## src/rtl/pad_conv_unpack_pkg.sv

```systemverilog
// Shared definitions for the window-word unpacker and its packer counterpart.
// Slot codes are part of the link format and must match on both sides.
package pad_conv_unpack_pkg;

  localparam int PIX_W_DEF = 8;
  localparam int NPIX_DEF  = 3;

  typedef logic [1:0] slot_t;

  localparam slot_t SLOT_P0  = 2'd0;
  localparam slot_t SLOT_P1  = 2'd1;
  localparam slot_t SLOT_P2  = 2'd2;
  localparam slot_t SLOT_PAD = 2'd3;

  typedef enum logic [2:0] {
    ST_IDLE,
    ST_S0,
    ST_S1,
    ST_S2,
    ST_PAD
  } state_e;

endpackage

```

## src/rtl/pad_conv_unpack_if.sv

```systemverilog
// Word-in / beat-out handshake bundle for pad_conv_unpack.
// The slave side is the unpacker; the master side feeds words and sinks beats.
interface pad_conv_unpack_if #(
  parameter int PIX_W = 8,
  parameter int NPIX  = 3
);
  import pad_conv_unpack_pkg::*;

  logic                  in_valid;
  logic                  in_ready;
  logic [NPIX*PIX_W-1:0] in_word;
  logic                  out_valid;
  logic                  out_ready;
  logic [PIX_W-1:0]      out_pix;
  slot_t                 out_slot;
  logic                  out_last;

  modport slave (
    input  in_valid, in_word, out_ready,
    output in_ready, out_valid, out_pix, out_slot, out_last
  );

  modport master (
    output in_valid, in_word, out_ready,
    input  in_ready, out_valid, out_pix, out_slot, out_last
  );

endinterface

```

## src/rtl/pad_conv_unpack.sv

```systemverilog
// Serialises a packed 3-pixel window word into (slot, pixel) beats, with an
// optional zero pad beat per word. Beat outputs come straight from flops.
module pad_conv_unpack
  import pad_conv_unpack_pkg::*;
#(
  parameter int PIX_W  = PIX_W_DEF,
  parameter int NPIX   = NPIX_DEF,
  parameter bit PAD_EN = 1'b1
) (
  input  logic                clk,
  input  logic                rst_n,
  pad_conv_unpack_if.slave    bus,
  output logic [15:0]         words_done
);

  localparam int WW = NPIX * PIX_W;

  state_e           state_q, state_d;
  logic [WW-1:0]    word_q, word_d;
  logic [15:0]      cnt_q, cnt_d;
  logic             vld_q, vld_d;
  logic [PIX_W-1:0] pix_q, pix_d;
  slot_t            slot_q, slot_d;
  logic             last_q, last_d;
  logic             en_q;

  logic final_st, out_xfer, in_xfer;

  // en_q keeps in_ready low until the first edge after reset release.
  assign final_st     = (state_q == ST_PAD) || ((state_q == ST_S2) && !PAD_EN);
  assign bus.in_ready = en_q && ((state_q == ST_IDLE) || (final_st && bus.out_ready));
  assign out_xfer     = vld_q && bus.out_ready;
  assign in_xfer      = bus.in_valid && bus.in_ready;

  always_comb begin
    state_d = state_q;
    word_d  = word_q;
    cnt_d   = cnt_q;
    case (state_q)
      ST_IDLE: if (in_xfer) begin
        word_d  = bus.in_word;
        state_d = ST_S0;
      end
      ST_S0: if (out_xfer) state_d = ST_S1;
      ST_S1: if (out_xfer) state_d = ST_S2;
      ST_S2, ST_PAD: if (out_xfer) begin
        if ((state_q == ST_S2) && PAD_EN) begin
          state_d = ST_PAD;
        end else begin
          // Word end: a word accepted on this edge starts without a bubble.
          cnt_d = cnt_q + 16'd1;
          if (in_xfer) begin
            word_d  = bus.in_word;
            state_d = ST_S0;
          end else begin
            state_d = ST_IDLE;
          end
        end
      end
      default: state_d = ST_IDLE;
    endcase

    // Beat registers follow the next state so they only move on a transfer.
    vld_d  = 1'b1;
    pix_d  = '0;
    slot_d = SLOT_P0;
    last_d = 1'b0;
    case (state_d)
      ST_S0: pix_d = word_d[0 +: PIX_W];
      ST_S1: begin
        pix_d  = word_d[PIX_W +: PIX_W];
        slot_d = SLOT_P1;
      end
      ST_S2: begin
        pix_d  = word_d[2*PIX_W +: PIX_W];
        slot_d = SLOT_P2;
        last_d = !PAD_EN;
      end
      ST_PAD: begin
        slot_d = SLOT_PAD;
        last_d = 1'b1;
      end
      default: vld_d = 1'b0;
    endcase
  end

  always_ff @(posedge clk or negedge rst_n) begin
    if (!rst_n) begin
      state_q <= ST_IDLE;
      word_q  <= '0;
      cnt_q   <= '0;
      vld_q   <= 1'b0;
      pix_q   <= '0;
      slot_q  <= SLOT_P0;
      last_q  <= 1'b0;
      en_q    <= 1'b0;
    end else begin
      state_q <= state_d;
      word_q  <= word_d;
      cnt_q   <= cnt_d;
      vld_q   <= vld_d;
      pix_q   <= pix_d;
      slot_q  <= slot_d;
      last_q  <= last_d;
      en_q    <= 1'b1;
    end
  end

  assign bus.out_valid = vld_q;
  assign bus.out_pix   = pix_q;
  assign bus.out_slot  = slot_q;
  assign bus.out_last  = last_q;
  assign words_done    = cnt_q;

endmodule

```

## src/flat_wrapper.sv

```systemverilog
// flat-port wrapper written by rule: the top's interface ports become plain ports
module pad_conv_unpack_flat import pad_conv_unpack_pkg::*;
#(
  parameter int PIX_W  = PIX_W_DEF,
  parameter int NPIX   = NPIX_DEF,
  parameter bit PAD_EN = 1'b1
)
  (clk, rst_n, words_done, bus_in_valid, bus_in_word, bus_out_ready, bus_in_ready, bus_out_valid, bus_out_pix, bus_out_slot, bus_out_last);
  pad_conv_unpack_if #(.PIX_W(PIX_W), .NPIX(NPIX)) bus_i ();
  input  logic clk;
  input  logic rst_n;
  output logic [15:0] words_done;
  input wire logic [$bits(bus_i.in_valid)-1:0] bus_in_valid;
  input wire logic [$bits(bus_i.in_word)-1:0] bus_in_word;
  input wire logic [$bits(bus_i.out_ready)-1:0] bus_out_ready;
  output wire logic [$bits(bus_i.in_ready)-1:0] bus_in_ready;
  output wire logic [$bits(bus_i.out_valid)-1:0] bus_out_valid;
  output wire logic [$bits(bus_i.out_pix)-1:0] bus_out_pix;
  output wire logic [$bits(bus_i.out_slot)-1:0] bus_out_slot;
  output wire logic [$bits(bus_i.out_last)-1:0] bus_out_last;
  assign bus_i.in_valid = bus_in_valid;
  assign bus_i.in_word = bus_in_word;
  assign bus_i.out_ready = bus_out_ready;
  assign bus_in_ready = bus_i.in_ready;
  assign bus_out_valid = bus_i.out_valid;
  assign bus_out_pix = bus_i.out_pix;
  assign bus_out_slot = bus_i.out_slot;
  assign bus_out_last = bus_i.out_last;
  pad_conv_unpack #(.PIX_W(PIX_W), .NPIX(NPIX), .PAD_EN(PAD_EN)) u_core (.clk(clk), .rst_n(rst_n), .bus(bus_i), .words_done(words_done));
endmodule
```

## config.mk

```make
export PLATFORM = ihp-sg13g2
export DESIGN_NAME = pad_conv_unpack_flat
export DESIGN_NICKNAME = d
export VERILOG_FILES = /design/src/rtl/pad_conv_unpack_pkg.sv /design/src/rtl/pad_conv_unpack_if.sv /design/src/rtl/pad_conv_unpack.sv /design/src/flat_wrapper.sv
export SDC_FILE = /design/constraint.sdc
export NUM_CORES = 1
export LEC_CHECK = 0
export ABC_CLOCK_PERIOD_IN_PS = 2500
export CAP_MARGIN = 15
export CORE_MARGIN = 20
export CORE_UTILIZATION = 50
export CTS_CLUSTER_SIZE = 4
export DETAILED_ROUTE_END_ITERATION = 6
export DONT_BUFFER_PORTS = 1
export PLACE_DENSITY = 0.68
export SYNTH_ARGS = -nofsm -noshare
export SYNTH_HDL_FRONTEND = slang
export SYNTH_SLANG_ARGS = --single-unit
```

## constraint.sdc

```tcl
create_clock -name clk -period 2.5 [get_ports clk]
set_input_delay 0.25 -clock clk [delete_from_list [all_inputs] [get_ports clk]]
set_output_delay 0.25 -clock clk [all_outputs]
set_load 0.005 [all_outputs]
```

## ihp-sg13g2_excerpts/config.mk

```make
# Excerpt of ihp-sg13g2/config.mk
# A value set with ?= is a default, which the design's own settings replace.
export DONT_USE_CELLS += \
sg13g2_lgcp_1 \
sg13g2_sighold \
sg13g2_slgcp_1 \
sg13g2_dfrbp_2
export MIN_ROUTING_LAYER    ?= Metal2
export MAX_ROUTING_LAYER    ?= Metal5
```

## ihp-sg13g2_excerpts/tech.lef

```lef
# Excerpt of ihp-sg13g2/lef/sg13g2_tech.lef
LAYER Metal1
  TYPE ROUTING ;
  DIRECTION HORIZONTAL ;
  PITCH 0.42 ;
  WIDTH 0.16 ;
END Metal1
LAYER Metal2
  TYPE ROUTING ;
  DIRECTION VERTICAL ;
  PITCH 0.48 ;
  WIDTH 0.20 ;
END Metal2
LAYER Metal3
  TYPE ROUTING ;
  DIRECTION HORIZONTAL ;
  PITCH 0.42 ;
  WIDTH 0.20 ;
END Metal3
LAYER Metal4
  TYPE ROUTING ;
  DIRECTION VERTICAL ;
  PITCH 0.48 ;
  WIDTH 0.20 ;
END Metal4
LAYER Metal5
  TYPE ROUTING ;
  DIRECTION HORIZONTAL ;
  PITCH 0.42 ;
  WIDTH 0.20 ;
END Metal5
# Excerpt of ihp-sg13g2/lef/sg13g2_stdcell.lef
SITE CoreSite
  CLASS CORE ;
  SIZE 0.48 BY 3.78 ;
END CoreSite
```

## ihp-sg13g2_excerpts/setRC.tcl

```tcl
# Excerpt of ihp-sg13g2/setRC.tcl
# Resistance in kohm and capacitance in pF, per um of wire. Final timing uses extracted values instead.
set_layer_rc -layer Metal2 -resistance 2.53519E-03 -capacitance 1.69121E-04
set_layer_rc -layer Metal3 -resistance 1.54329E-03 -capacitance 1.82832E-04
set_layer_rc -layer Metal4 -resistance 6.31424E-04 -capacitance 1.66454E-04
set_layer_rc -layer Metal5 -resistance 6.84051E-04 -capacitance 8.57431E-05
set_wire_rc -signal -resistance 2.07259E-03 -capacitance 1.73072E-04
set_wire_rc -clock -resistance 2.48603E-03 -capacitance 1.44812E-04
```

## ihp-sg13g2_excerpts/cells.lib

```liberty
/* Parts of the Liberty data used for synthesis and timing (excerpt, values as in the source).
   Cells: for some kinds of gate, the type with the most total area after synthesis (run 1). It also
   covers part of the worst setup path after synthesis (run 1). Delay tables are given for some arcs
   of that path. Where several tables fit an arc's edges, the slowest sets its delay; tables that
   set no delay on this path are left out. Everything else is left out. */
/* ihp-sg13g2/lib/sg13g2_stdcell_typ_1p20V_25C.lib */
library (sg13g2_stdcell_typ_1p20V_25C) {
  delay_model : table_lookup;
  capacitive_load_unit (1,pf);
  leakage_power_unit : "1pW";
  time_unit : "1ns";
  voltage_unit : "1V";
  nom_temperature : 25;
  nom_voltage : 1.2;
  operating_conditions (sg13g2_stdcell_typ_1p20V_25C) {
    process : 1;
    temperature : 25;
    voltage : 1.2;
  }
  lu_table_template (TIMING_DELAY_7x7ds1) {
    variable_1 : input_net_transition;
    variable_2 : total_output_net_capacitance;
  }
  cell (sg13g2_a21oi_1) {
    area : 9.072;
    cell_leakage_power : 114.477;
    pin (Y) {
      direction : "output";
      function : "!((A1*A2)+B1)";
    }
    pin (A1) {
      direction : "input";
      capacitance : 0.00301392;
    }
    pin (A2) {
      direction : "input";
      capacitance : 0.00304949;
    }
    pin (B1) {
      direction : "input";
      capacitance : 0.00287829;
    }
  }
  cell (sg13g2_and3_1) {
    area : 12.7008;
    cell_leakage_power : 146.662;
    pin (X) {
      direction : "output";
      function : "(A*B*C)";
    }
    pin (A) {
      direction : "input";
      capacitance : 0.00253572;
    }
    pin (B) {
      direction : "input";
      capacitance : 0.00251441;
    }
    pin (C) {
      direction : "input";
      capacitance : 0.00252248;
    }
  }
  cell (sg13g2_dfrbpq_1) {
    area : 48.9888;
    cell_leakage_power : 510.516;
    pin (Q) {
      direction : "output";
      function : "IQ";
    }
    pin (CLK) {
      direction : "input";
      capacitance : 0.00276968;
    }
    pin (D) {
      direction : "input";
      capacitance : 0.00141962;
    }
    pin (RESET_B) {
      direction : "input";
      capacitance : 0.00508666;
    }
    ff (IQ,IQN) {
      clear : "RESET_B'";
      clocked_on : "CLK";
      next_state : "D";
    }
  }
  cell (sg13g2_nand4_1) {
    area : 10.8864;
    pin (Y) {
      direction : "output";
      function : "!(A*B*C*D)";
      timing () {
        related_pin : "C";
        timing_sense : negative_unate;
        timing_type : combinational;
        cell_fall (TIMING_DELAY_7x7ds1) {
          index_1 ("0.0186, 0.0966, 0.174, 0.3294, 0.6408, 1.263, 2.5074");
          index_2 ("0.001, 0.0234, 0.039, 0.0648, 0.108, 0.18, 0.3");
          values ( \
            "0.0791897, 0.257114, 0.379621, 0.581898, 0.920276, 1.48483, 2.42468", \
            "0.10484, 0.287102, 0.410026, 0.612881, 0.951772, 1.51633, 2.45636", \
            "0.122763, 0.31317, 0.436788, 0.639716, 0.978718, 1.5433, 2.48382", \
            "0.149237, 0.359991, 0.487556, 0.692292, 1.03187, 1.59691, 2.53813", \
            "0.184844, 0.43981, 0.57861, 0.793643, 1.13878, 1.70466, 2.64554", \
            "0.231357, 0.56474, 0.728882, 0.968928, 1.3381, 1.91894, 2.86522", \
            "0.305536, 0.750595, 0.96008, 1.24848, 1.67121, 2.30329, 3.28792" \
          );
        }
      }
    }
    pin (A) {
      direction : "input";
      capacitance : 0.00287103;
    }
    pin (B) {
      direction : "input";
      capacitance : 0.00301034;
    }
    pin (C) {
      direction : "input";
      capacitance : 0.00302907;
    }
    pin (D) {
      direction : "input";
      capacitance : 0.00299934;
    }
  }
  cell (sg13g2_nor3_2) {
    area : 16.3296;
    pin (Y) {
      direction : "output";
      function : "!(A+B+C)";
      timing () {
        related_pin : "B";
        timing_sense : negative_unate;
        timing_type : combinational;
        cell_rise (TIMING_DELAY_7x7ds1) {
          index_1 ("0.0186, 0.0966, 0.174, 0.3294, 0.6408, 1.263, 2.5074");
          index_2 ("0.001, 0.0468, 0.078, 0.1296, 0.216, 0.36, 0.6");
          values ( \
            "0.0646975, 0.269395, 0.406645, 0.633352, 1.01275, 1.64505, 2.69874", \
            "0.0892436, 0.298488, 0.43628, 0.663492, 1.04352, 1.67575, 2.72967", \
            "0.103805, 0.324675, 0.46273, 0.689967, 1.07028, 1.70316, 2.75697", \
            "0.121817, 0.374676, 0.516109, 0.744561, 1.12484, 1.75806, 2.81241", \
            "0.144463, 0.459076, 0.61494, 0.853322, 1.23753, 1.87139, 2.92623", \
            "0.178861, 0.584793, 0.771326, 1.04058, 1.44919, 2.09473, 3.1501", \
            "0.233236, 0.762208, 1.00207, 1.33103, 1.8054, 2.50736, 3.5984" \
          );
        }
      }
    }
    pin (A) {
      direction : "input";
      capacitance : 0.00575969;
    }
    pin (B) {
      direction : "input";
      capacitance : 0.0057518;
    }
    pin (C) {
      direction : "input";
      capacitance : 0.00557185;
    }
  }
  cell (sg13g2_o21ai_1) {
    area : 9.072;
    cell_leakage_power : 126.64;
    pin (Y) {
      direction : "output";
      function : "!((A1+A2)*B1)";
    }
    pin (A1) {
      direction : "input";
      capacitance : 0.00337155;
    }
    pin (A2) {
      direction : "input";
      capacitance : 0.0033406;
    }
    pin (B1) {
      direction : "input";
      capacitance : 0.00320963;
    }
  }
  cell (sg13g2_or2_1) {
    area : 9.072;
    cell_leakage_power : 114.895;
    pin (X) {
      direction : "output";
      function : "(A+B)";
    }
    pin (A) {
      direction : "input";
      capacitance : 0.00246875;
    }
    pin (B) {
      direction : "input";
      capacitance : 0.00229712;
    }
  }
  cell (sg13g2_xnor2_1) {
    area : 14.5152;
    pin (Y) {
      direction : "output";
      function : "!(A^B)";
      timing () {
        related_pin : "B";
        timing_sense : positive_unate;
        timing_type : combinational;
        when : "A";
        cell_fall (TIMING_DELAY_7x7ds1) {
          index_1 ("0.0186, 0.0966, 0.174, 0.3294, 0.6408, 1.263, 2.5074");
          index_2 ("0.001, 0.0234, 0.039, 0.0648, 0.108, 0.18, 0.3");
          values ( \
            "0.0719399, 0.16319, 0.226812, 0.332832, 0.510714, 0.807499, 1.30246", \
            "0.103958, 0.197621, 0.261463, 0.36738, 0.544958, 0.841922, 1.3369", \
            "0.124748, 0.219568, 0.283388, 0.389361, 0.566959, 0.863857, 1.35867", \
            "0.154555, 0.252014, 0.315671, 0.421833, 0.598694, 0.895938, 1.39053", \
            "0.19492, 0.296388, 0.360298, 0.466335, 0.643191, 0.939194, 1.43381", \
            "0.244924, 0.354675, 0.419307, 0.524735, 0.701758, 0.997893, 1.49123", \
            "0.304219, 0.432399, 0.497355, 0.60497, 0.782212, 1.07803, 1.5721" \
          );
        }
      }
    }
    pin (A) {
      direction : "input";
      capacitance : 0.00562179;
    }
    pin (B) {
      direction : "input";
      capacitance : 0.00508831;
    }
  }
}
```

# After elaboration in Yosys (flattened, before gate mapping)

Cells that the tools add are included.

Multiply operators: 0
Muxes and demuxes: 15
$lt $le $gt $ge: 0
Reduce and logical (&&, ||, !) cells: 9
Equal/unequal tests: 8
Divide/modulo/power cells: 0
$add $sub $neg: 1
Shifts and indexed selects: 0
Bitwise gates (word level): 1

Operators by type and width:

| cell                  | number |
|---|---|
| $mux 24               | 3 |
| $pmux 24 s2           | 1 |
| $pmux 8 s3            | 1 |
| $add 16x1->16 const B | 1 |
| $mux 3                | 5 |
| $eq 3x2->1 const B    | 4 |
| $pmux 3 s4            | 1 |
| $eq 3x1->1 const B    | 2 |
| $eq 3x3->1 const B    | 2 |
| $pmux 2 s3            | 1 |
| $logic_and 1x1->1     | 4 |
| $reduce_or 4->1       | 1 |
| $logic_not 3->1       | 1 |
| $mux 1                | 3 |
| $reduce_and 3->1      | 1 |
| $reduce_or 2->1       | 1 |
| $logic_or 1x1->1      | 1 |
| $not 1->1             | 1 |

Input port bits: 28
Bits in writable memories: 0
Bits in latches: 0
Memories kept: 0
Output and inout bits: 29
Register bits after elaboration: 56
Bits in read-only memories: 0
Word-level logic and storage cells: 42

# Depth between registers and ports, before layout

Gate-level depths: netlist (run 1).

Depth after elaboration: 12
Gate-level depth with buffers: 7

# Least setup slack after synthesis (run 1)

Ideal clock, no wire load.

Path kind: register to register
Start point: register, netlist name u_core.bus.out_last
End point: register u_core.cnt_q[15], in the netlist u_core.words_done[15]
Buffers on the path: 0
Stages on the path, launching flop included: 6
Slack: 1.296 ns
Arrival time: 1.081 ns
Clock period less this slack: 1.204 ns
Cell sequence: dfrbpq_1 and4_1 nand4_1 nor3_2 nand4_1 xnor2_1

RTL lines:

| item                 | RTL line               | RTL |
|---|---|---|
| end signal, assigned | pad_conv_unpack.sv:100 | `cnt_q <= cnt_d;` |
| end, declared        | pad_conv_unpack.sv:20  | `logic [15:0] cnt_q, cnt_d;` |

# Worst setup path in the final report (run 1)

Start point: register u_core.state_q[0]
End point: register u_core.pix_q[0], in the netlist u_core.bus.out_pix[0]

Cells in the longest elaborated chain, start to end: 11

RTL lines:

| item                                            | RTL line                                     | RTL |
|---|---|---|
| start, declared                                 | pad_conv_unpack.sv:18                        | `state_e state_q, state_d;` |
| start signal, assigned                          | pad_conv_unpack.sv:98                        | `state_q <= state_d;` |
| $eq 3x3->1                                      | pad_conv_unpack.sv:30, pad_conv_unpack.sv:39 |  |
| $logic_and 1x1->1                               | pad_conv_unpack.sv:31                        | `assign bus.in_ready = en_q && ((state_q == ST_IDLE) \|\| (final_st && bus.out_ready));` |
| $logic_or 1x1->1                                | pad_conv_unpack.sv:31                        |  |
| $logic_and 1x1->1                               | pad_conv_unpack.sv:31                        |  |
| $logic_and 1x1->1                               | pad_conv_unpack.sv:33                        | `assign in_xfer = bus.in_valid && bus.in_ready;` |
| $mux 1                                          | pad_conv_unpack.sv:52                        | `if (in_xfer) begin` |
| $mux 3                                          | pad_conv_unpack.sv:47                        | `if ((state_q == ST_S2) && PAD_EN) begin` |
| $mux 3                                          | pad_conv_unpack.sv:46                        | `ST_S2, ST_PAD: if (out_xfer) begin` |
| $pmux 3 s4                                      | pad_conv_unpack.sv:39                        | `case (state_q)` |
| $eq 3x2->1 / $eq 3x1->1 (equally long branches) | pad_conv_unpack.sv:68                        | `case (state_d)` |
| $pmux 8 s3 *                                    | pad_conv_unpack.sv:68                        |  |
| named net u_core.pix_d[0]                       | pad_conv_unpack.sv:22                        | `logic [PIX_W-1:0] pix_q, pix_d;` |
| end signal, assigned                            | pad_conv_unpack.sv:102                       | `pix_q <= pix_d;` |
| end, declared                                   | pad_conv_unpack.sv:22                        |  |

The timed path passes the listed nets; every way through them passes the cells marked *.
A chain may end at the register's enable or synchronous reset.

# Use of the excerpt's cells after synthesis (run 1)

Instances and area:

| cell             | number | total area (µm²) |
|---|---|---|
| dfrbpq_1         | 55     | 2694.4 |
| and3_1           | 26     | 330.2 |
| a21oi_1          | 27     | 244.9 |
| o21ai_1          | 27     | 244.9 |
| or2_1            | 25     | 226.8 |
| xnor2_1          | 12     | 174.2 |
| nand4_1          | 6      | 65.3 |
| nor3_2           | 1      | 16.3 |
| other types (18) | 96     | 785.6 |
| total            | 275    | 4782.7 |

# Cell delays on the worst setup path before layout (run 1)

Ideal clock, no wire load.

Path kind: register to register
Launch clock arrival: 0.0000 ns

Arc by arc:

| cell     | arc      | edges        | input transition (ns) | fanout | output load (pF) | arc delay (ns) |
|---|---|---|---|---|---|---|
| dfrbpq_1 | CLK to Q | rise to rise | 0.0000                | 7      | 0.0211           | 0.2058 |
| and4_1   | C to X   | rise to rise | 0.0944                | 2      | 0.0062           | 0.1826 |
| nand4_1  | D to Y   | rise to fall | 0.0516                | 6      | 0.0226           | 0.2672 |
| nor3_2   | B to Y   | fall to rise | 0.2768                | 3      | 0.0115           | 0.1710 |
| nand4_1  | C to Y   | rise to fall | 0.1352                | 1      | 0.0051           | 0.1476 |
| xnor2_1  | B to Y   | fall to fall | 0.1013                | 1      | 0.0014           | 0.1070 |

Arrival time: 1.0813 ns
Required time: 2.3776 ns
Slack: 1.2962 ns

==> results by stage, run 1 <==
Yosys:
- The number of different library cells in the post-synthesis netlist is 26.
- Ranked by total cell area, the synthesized netlist is headed by sg13g2_dfrbpq_1, sg13g2_and3_1, sg13g2_a21oi_1.
- Among all cell types in the netlist, the one instantiated most often is sg13g2_dfrbpq_1.
- Synthesis produced a netlist with a net count of 303.
- The prevailing post-synth register cell is sg13g2_dfrbpq_1.
- sg13g2_dfrbpq_1 takes more of the synthesized area than any other cell.
- After technology mapping, the gate count stands at 275.
- Ranked by instance count, the synthesized netlist is headed by sg13g2_dfrbpq_1, sg13g2_inv_1, sg13g2_a21oi_1, sg13g2_o21ai_1, sg13g2_and3_1.
- In this run, synthesis produced a sequential element count of 55.
- Averaged over all synthesized cells, the footprint is 17.39 sq um.
- The proportion of netlist area held by the largest area contributor is 56.34%.
- The post-synthesis cell area is 4783 sq um.
- The post-synthesis sequential area ratio is 56.34%.
- The count of warnings emitted by yosys is 1.

Drt:
- After detailed routing, the number of vias per cell comes to 6.332.
- The number of search-and-repair iterations in the first detailed-routing pass is 4.
- The Metal3 layer wire length in the routed design is 3.467 mm.
- Dividing the detail-routed wire length by the instance count gives 27.60 um.
- Summed over all nets, wire length on Metal4 after detailed routing comes to 105 um.
- Once detail routing completed, the nets flagged for antenna violations numbered 0.
- In this run, the number of DRC markers left after iteration 0 of detailed routing was 80.
- In the routed design, unresolved DRC markers number 0.
- The highest layer touched by signal routing is Metal4.
- The final layout contains routed wiring with a total length of 7.975 mm.
- The detailed-routing wirelength on Metal2 is 4.401 mm.
- The detailed router placed 1830 vias in this run.

Setup path:
- The nature of the critical path endpoint is a flop.
- The arrival time at the worst endpoint is 1.68 ns.
- The category of the worst setup path launch point is a flop.
- The largest fanout on the critical path is 8.
- STA puts the critical path data required time at 2.61 ns.
- The buffer and inverter count on the worst path is 3.
- The most frequent cell on the critical path is sg13g2_buf_1.
- In this design, the stage delay of the slowest critical-path cell is 0.25 ns.
- The family of cells with the greatest summed delay on the critical path is simple AND/OR/NAND/NOR gates.
- The signal on the critical path passes through nor2_2, and3_1, buf_1, buf_1, buf_1, and3_1, o21ai_1, nand3_1.
- The critical path in this run is classified as flop to flop.
- The library cell contributing the largest single delay on the critical path is sg13g2_dfrbpq_1.

CTS:
- The worst-case clock buffer depth is 2.
- The buffers inserted during post-CTS setup optimization is 0.
- TritonCTS built the clock tree.
- The total clock buffers created by CTS is 9.
- The H-tree was split into 3 levels.
- The buffer type at the clock tree root is sg13g2_buf_4.
- The clock transition at the registers of the reported paths is 0.05 ns.
- The number of sinks on the clock net is 55.
- The number of hold buffers added after cts is 0.
- For the worst-skew pair, the clock arrives at the later sink with an insertion delay of 0.23 ns.
- The post-cts sizing count is 0.

Layout:
- The post-layout net count is 318.
- The total inserted antenna cells is 0.
- The finished cells cover 4937 sq um.
- Cells with a size suffix above 1 make up 3.806% of the layout.
- Cells fill 53.62% of the core in the end.
- The area added between synthesis and finish is 3.225%.

Timing:
- At the pin with the least slew margin, the transition time is 0.5756 ns.
- The clock arrives with 0.005123 ns of skew.
- Setup repair after global routing left no endpoint under its margin.
- The post-route clock period utilization is 62.99%.
- The final total negative setup slack is 0 ns.
- Timing would allow up to 635.0 MHz.
- The shortest clock period the worst path allows after layout is 1.575 ns.
- The max-fanout violation count is 0.
- The tightest hold path in the finished design has a slack of 0.1195 ns.
- The final setup violation count is 0.
- The normalized max-slew margin is 77.05%.
- The final-report max-slew violation count is 0.
- The number of failing hold endpoints at the final stage came to 0.

Placement:
- The final weighted congestion of routability-driven global placement is 0.5100.
- The placed instances occupy a cell area of 4801 sq um.
- The number of buffers added on ports is 0.
- Summed over all nets, the half-perimeter wirelength after detailed placement is 6.017 mm.

Die:
- The die area is 18990 sq um.
- The die outline width is 137.8 um.
- The number of top-level design ports is 57.
- The total core area is 9208 sq um.
- The height of the chip is 137.8 um.
- The number of placement rows is 25.
- The initial core utilization is 51.94%.
- The number of well taps is 0.

Pwr:
- For this design the ratio of total power to cell area is 507.0 nW/um^2.
- The worst vdd rail ir drop is 3137 uV.
- The standby leakage power is 286.1 nW.

GRT:
- The number of antenna violations at the first check in global routing is 0.
- The overall overflow remaining after global route is 0.
- Across every metal layer, demand over resource in global routing totals 5.935%.
- Entering global routing, the biggest net connects 56 pins.
- The number of global-route vias before repair is 1967.
- The global-route wire length before repair is 12.61 mm.

Hold path:
- The kind of path behind the tightest hold check is input pin to asynchronous set/reset pin.

Run status:
- The flow ran to the end, and the final reports show no timing, DRC or antenna violations.

Job:
- The max-cap check violation count is 0.
-- area by class of cell --
type	instances	area [sq um]
Inverter	28	152.4
Clock buffer	9	130.6
Clock inverter	1	5.443
Sequential cell	55	2694
Fill cell	518	4271
Multi-Input combinational cell	179	1831
Tie cell	1	7.258
Timing Repair Buffer	16	116.1
-- placed cells by master (no fill, tap or decap), drive strengths merged, types with 3 or more instances in the layout --
master,Yosys,routed
inv,28,29
xnor2,12,12
and2,6,6
and3,26,26
o21ai,27,27
xor2,5,5
a21oi,27,27
nor3,5,5
nand2,9,9
nand4,6,6
or2,25,25
nand2b,3,3
dfrbpq,55,55
nor2,6,6
buf,12,25
nand3,16,16
-- cells by family (layout without fill, tap and decap cells) --
| kind of cell | count (synthesis) | in the layout | synth area share [%] |
|---|---|---|---|
| and+or+nand+nor | 105 | 105 | 21.97 |
| AOI/OAI and AO/OA | 56 | 56 | 10.77 |
| DFF | 55 | 55 | 56.34 |
| buffers and inverters | 40 | 54 | 5.235 |
| xor gates and xnor gates | 17 | 17 | 5.159 |
| other | 1 | 1 | 0.1517 |
| muxes | 1 | 1 | 0.3794 |
-- where the power goes --
part           total (mW)  internal (mW)  switching, mW
Sequential           1.67           1.58         0.0852
Combinational       0.523          0.219          0.303
Clock               0.312          0.134          0.178
-- stage by stage --
stage,cells,total power [mW],setup WS [ns]
finish,289,2.503,0.9252
detailed placement,279,2.214,0.9428
floorplan,275,2.073,1.296
global route,289,2.637,0.7637
CTS,289,2.526,0.9304
global placement,279,2.198,0.9622
-- registers in the layout (all words and copies together), names as in the netlist --
signal and count:
u_core.words_done 16, u_core.en_q 1, u_core.word_q 24, u_core.bus.out_slot 2, u_core.bus.out_valid 1, u_core.state_q 2
u_core.bus.out_pix 8, u_core.bus.out_last 1
-- per-layer routing --
metal,GRT usage (%),up-vias
Metal1,-,989
Metal2,15.30,826
Metal3,9.096,15
Metal4,0.1226,0
Metal5,0,-
-- final timing paths --
check | slack [ns] | cells past startpoint | startpoint | endpoint
min in group clk | 0.14 | 1 | bus_in_word[23] | u_core.word_q[23]$_DFF_PN0_
max | 0.93 | 8 | u_core.state_q[0]$_DFF_PN0_ | u_core.bus.out_pix[0]$_DFF_PN0_
min | 0.12 | 0 | rst_n | u_core.word_q[8]$_DFF_PN0_
max reg2reg | 0.93 | 8 | u_core.state_q[0]$_DFF_PN0_ | u_core.bus.out_pix[0]$_DFF_PN0_
min reg2reg | 0.31 | 1 | u_core.words_done[15]$_DFFE_PN0P_ | u_core.words_done[15]$_DFFE_PN0P_
max in group asynchronous | 2.36 | 0 | rst_n | u_core.words_done[10]$_DFFE_PN0P_
-- worst register-to-register path: stages, from the launching register on --
cell	delay, ns
sg13g2_dfrbpq_1	0.25
sg13g2_nor2_2	0.16
sg13g2_and3_1	0.22
sg13g2_buf_1	0.15
sg13g2_buf_1	0.18
sg13g2_buf_1	0.18
sg13g2_and3_1	0.17
sg13g2_o21ai_1	0.08
sg13g2_nand3_1	0.07
No activity file was read; power rests on OpenSTA's default activity.
==> run 2: changes to the inputs <==
--- a/config.mk
+++ b/config.mk
@@ -5,14 +5,14 @@
 export SDC_FILE = /design/constraint.sdc
 export NUM_CORES = 1
 export LEC_CHECK = 0
-export ABC_CLOCK_PERIOD_IN_PS = 2500
+export ABC_CLOCK_PERIOD_IN_PS = 1300
 export CAP_MARGIN = 15
 export CORE_MARGIN = 20
 export CORE_UTILIZATION = 50
 export CTS_CLUSTER_SIZE = 4
 export DETAILED_ROUTE_END_ITERATION = 6
 export DONT_BUFFER_PORTS = 1
-export PLACE_DENSITY = 0.68
+export PLACE_DENSITY = 0.71
 export SYNTH_ARGS = -nofsm -noshare
 export SYNTH_HDL_FRONTEND = slang
 export SYNTH_SLANG_ARGS = --single-unit
==> constraint.sdc (replaced) <==
create_clock -name clk -period 1.3 [get_ports clk]
set_input_delay 0.13 -clock clk [delete_from_list [all_inputs] [get_ports clk]]
set_output_delay 0.13 -clock clk [all_outputs]
set_load 0.005 [all_outputs]
==> results by stage, run 2 (synthesis results as in run 1) <==
Run status:
- The run finished, with violations left.
- The final reports fail on hold timing.

GRT:
- For this run, the total global-route usage over all layers was measured as 5.983%.
- The number of antenna violations at the first check in global routing was 0.
- The first global-routing pass estimated 12.56 mm of wire.
- Entering global routing, the biggest net connects 56 pins.
- The number of global-route vias before repair is 1930.
- The overall overflow remaining after global route is 0.

Setup path:
- The largest fanout on the critical path is 8.
- The required arrival time at the worst endpoint is 1.40 ns.
- The worst setup path is launched from a flop.
- The nature of the critical path endpoint is a flop.
- The capturing point of the worst reg2reg path is u_core.bus.out_pix[4]$_DFF_PN0_.
- The arrival time at the worst endpoint is 1.28 ns.
- The startpoint identified for the worst register-to-register timing path is u_core.bus.out_valid$_DFF_PN0_.
- In this run the register-to-register setup slack is 0.12 ns.
- The count of cells along the worst register-to-register path is 7.
- The critical path class is flop to flop.

CTS:
- At the later pin of the worst-skew pair, clock insertion delay measures 0.23 ns.
- The number of sinks on the clock net is 55.
- The clock tree synthesis step divided the H-tree into 3 levels.
- Clock tree synthesis inserted a total of 9 buffers.
- The TritonCTS clock tree is built.
- The clock transition at the registers of the reported paths is 0.05 ns.
- No sink is reached through more buffers than the 2 on the longest clock path.
- The buffer type at the clock tree root is sg13g2_buf_4.

Layout:
- The finished layout holds 306 standard cells, fillers aside.
- With fillers left out, the area of the finished cells amounts to 5089 sq um.
- The register with the most flip-flops in the layout has 24 of them.
- The library cells used most frequently in the layout, excluding fill and tap cells, are sg13g2_dfrbpq_1, sg13g2_inv_1, sg13g2_a21oi_1, sg13g2_o21ai_1.
- The largest register by flop count is u_core.word_q.
- The post-layout net count is 335.
- Once layout is complete, the utilization of the core stands at 55.27%.
- The fraction of final layout cells sized beyond drive strength 1 is 6.536%.
- The layout filler cell count is 510.
- The area added between synthesis and finish is 6.411%.
- Leaving out fill and tap cells, the most frequent cell in the layout is sg13g2_dfrbpq_1.
- The total inserted antenna cells is 0.

Timing:
- Measured against its own limit, the worst slew margin works out to 90.27%.
- The setup slack after layout is 0.1243 ns.
- The shortest clock period the worst path allows after layout is 1.176 ns.
- After routing, the total negative slack on setup checks comes to 0 ns.
- Final hold analysis gives a worst-case slack of -0.004092 ns.
- The number of failing hold endpoints at the final stage is 14.
- The max-fanout violation count is 0.
- Timing would allow up to 850.6 MHz.
- Setup violations remaining at the end of the flow were counted as 0.
- The final-report max-slew violation count is 0.
- Setup repair after global routing left no endpoint under its margin.
- In the finished design, the share of the clock period the worst path needs comes to 90.44%.
- The final worst clock skew is 0.005696 ns.
- For the pin with the worst max-slew slack, the measured transition is 0.2440 ns.

Hold path:
- The worst hold path belongs to the class input pin to asynchronous set/reset pin.

Drt:
- The remaining routing DRC violations is 0.
- Summing over every cut layer, the via total after detailed routing is 1916.
- The violation count after the first detailed-route iteration is 176.
- The via density per instance is 6.261.
- In this run the remaining antenna-violating nets after routing total 0.
- Wires add up to 8.032 mm.
- The routed wirelength normalized by instance count is 26.25 um.
- The first TritonRoute pass finished after 4 iterations.

Pwr:
- Power spread over the standard cell area amounts to 957.9 nW/um^2.
- In this run the static leakage power is 279.1 nW.
- VDD sags by at most 4490 uV.

Die:
- The die is 137.8 um tall.
- The initial core utilization is 51.94%.
- The floorplan step defined a core boundary enclosing 9208 sq um.
- The number of well taps is 0.
- The number of placement rows is 25.
- The die outline width is 137.8 um.
- The die area is 18990 sq um.
- The number of top-level design ports is 57.

Placement:
- After detailed placement, the total cell area comes to 4919 sq um.
- The wire-length estimate of the detail-placed layout is 6.084 mm.
- The final weighted congestion of routability-driven global placement is 0.5231.
- The number of placed instances with taps included is 294.
- OpenSTA, run right after detailed placement, puts the worst setup slack at 0.1001 ns.
- The number of buffers added on ports is 0.

Job:
- Across the run, the number of max-cap violations was 0.
[run 2: routing by layer]
metal	part of all wire, %	up-vias	track usage [%]	wire [um]
Metal1	-	1025	-	-
Metal2	54	855	15.62	4336
Metal3	44	36	9.023	3516
Metal4	2.2	0	0.1226	179
Metal5	0	-	0	0
[run 2: layout make-up]
| class | count | area (sq um) | share of cell area [%] |
|---|---|---|---|
| multi-input combinational | 179 | 1838 | 36.11 |
| sequential | 55 | 2694 | 52.94 |
| tie | 1 | 7.258 | 0.1426 |
| clock inverter | 1 | 5.443 | 0.1070 |
| inverter | 28 | 152.4 | 2.995 |
| clock buffer | 9 | 130.6 | 2.567 |
| timing repair buffer | 33 | 261.3 | 5.134 |
[run 2: per-stage QoR]
stage | hold WS (ns) | power [mW]
2_1_floorplan | 0.2270 | 3.987
3_3_place_gp | 0.2597 | 4.289
3_5_place_dp | 0.2551 | 4.321
4_1_cts | 0.007354 | 4.919
5_1_grt | 0.003316 | 5.145
6_report | -0.004092 | 4.875
[run 2: how the worst max path moves through the flow]
stage / start / end / cells past startpoint
2_1_floorplan: u_core.bus.out_last$_DFF_PN0_ / u_core.words_done[15]$_DFFE_PN0P_ / 5
3_3_place_gp: u_core.words_done[2]$_DFFE_PN0P_ / u_core.words_done[13]$_DFFE_PN0P_ / 5
3_5_place_dp: u_core.words_done[2]$_DFFE_PN0P_ / u_core.words_done[13]$_DFFE_PN0P_ / 5
4_1_cts: u_core.bus.out_valid$_DFF_PN0_ / u_core.words_done[13]$_DFFE_PN0P_ / 5
5_1_grt: u_core.bus.out_valid$_DFF_PN0_ / u_core.bus.out_pix[5]$_DFF_PN0_ / 7
6_report: u_core.bus.out_valid$_DFF_PN0_ / u_core.bus.out_pix[4]$_DFF_PN0_ / 7
[run 2: worst max-delay path, cell delays in order (launching register included)]
cell	delay, ns
sg13g2_dfrbpq_1	0.22
sg13g2_nand2_1	0.07
sg13g2_nand2_1	0.10
sg13g2_buf_1	0.17
sg13g2_buf_1	0.16
sg13g2_and3_1	0.12
sg13g2_o21ai_1	0.11
sg13g2_nand3_1	0.11
[run 2: timing repair]
action | CTS | global route
setup buffers | 0 | 1
hold endpoints to repair | 0 | 1
setup endpoints to repair | 0 | 6
hold buffers | 0 | 1
gates resized for setup | 0 | 3
[run 2: power breakdown]
part	internal [mW]	switching, mW
Combinational	0.470	0.642
Sequential	3.04	0.123
Clock	0.258	0.337
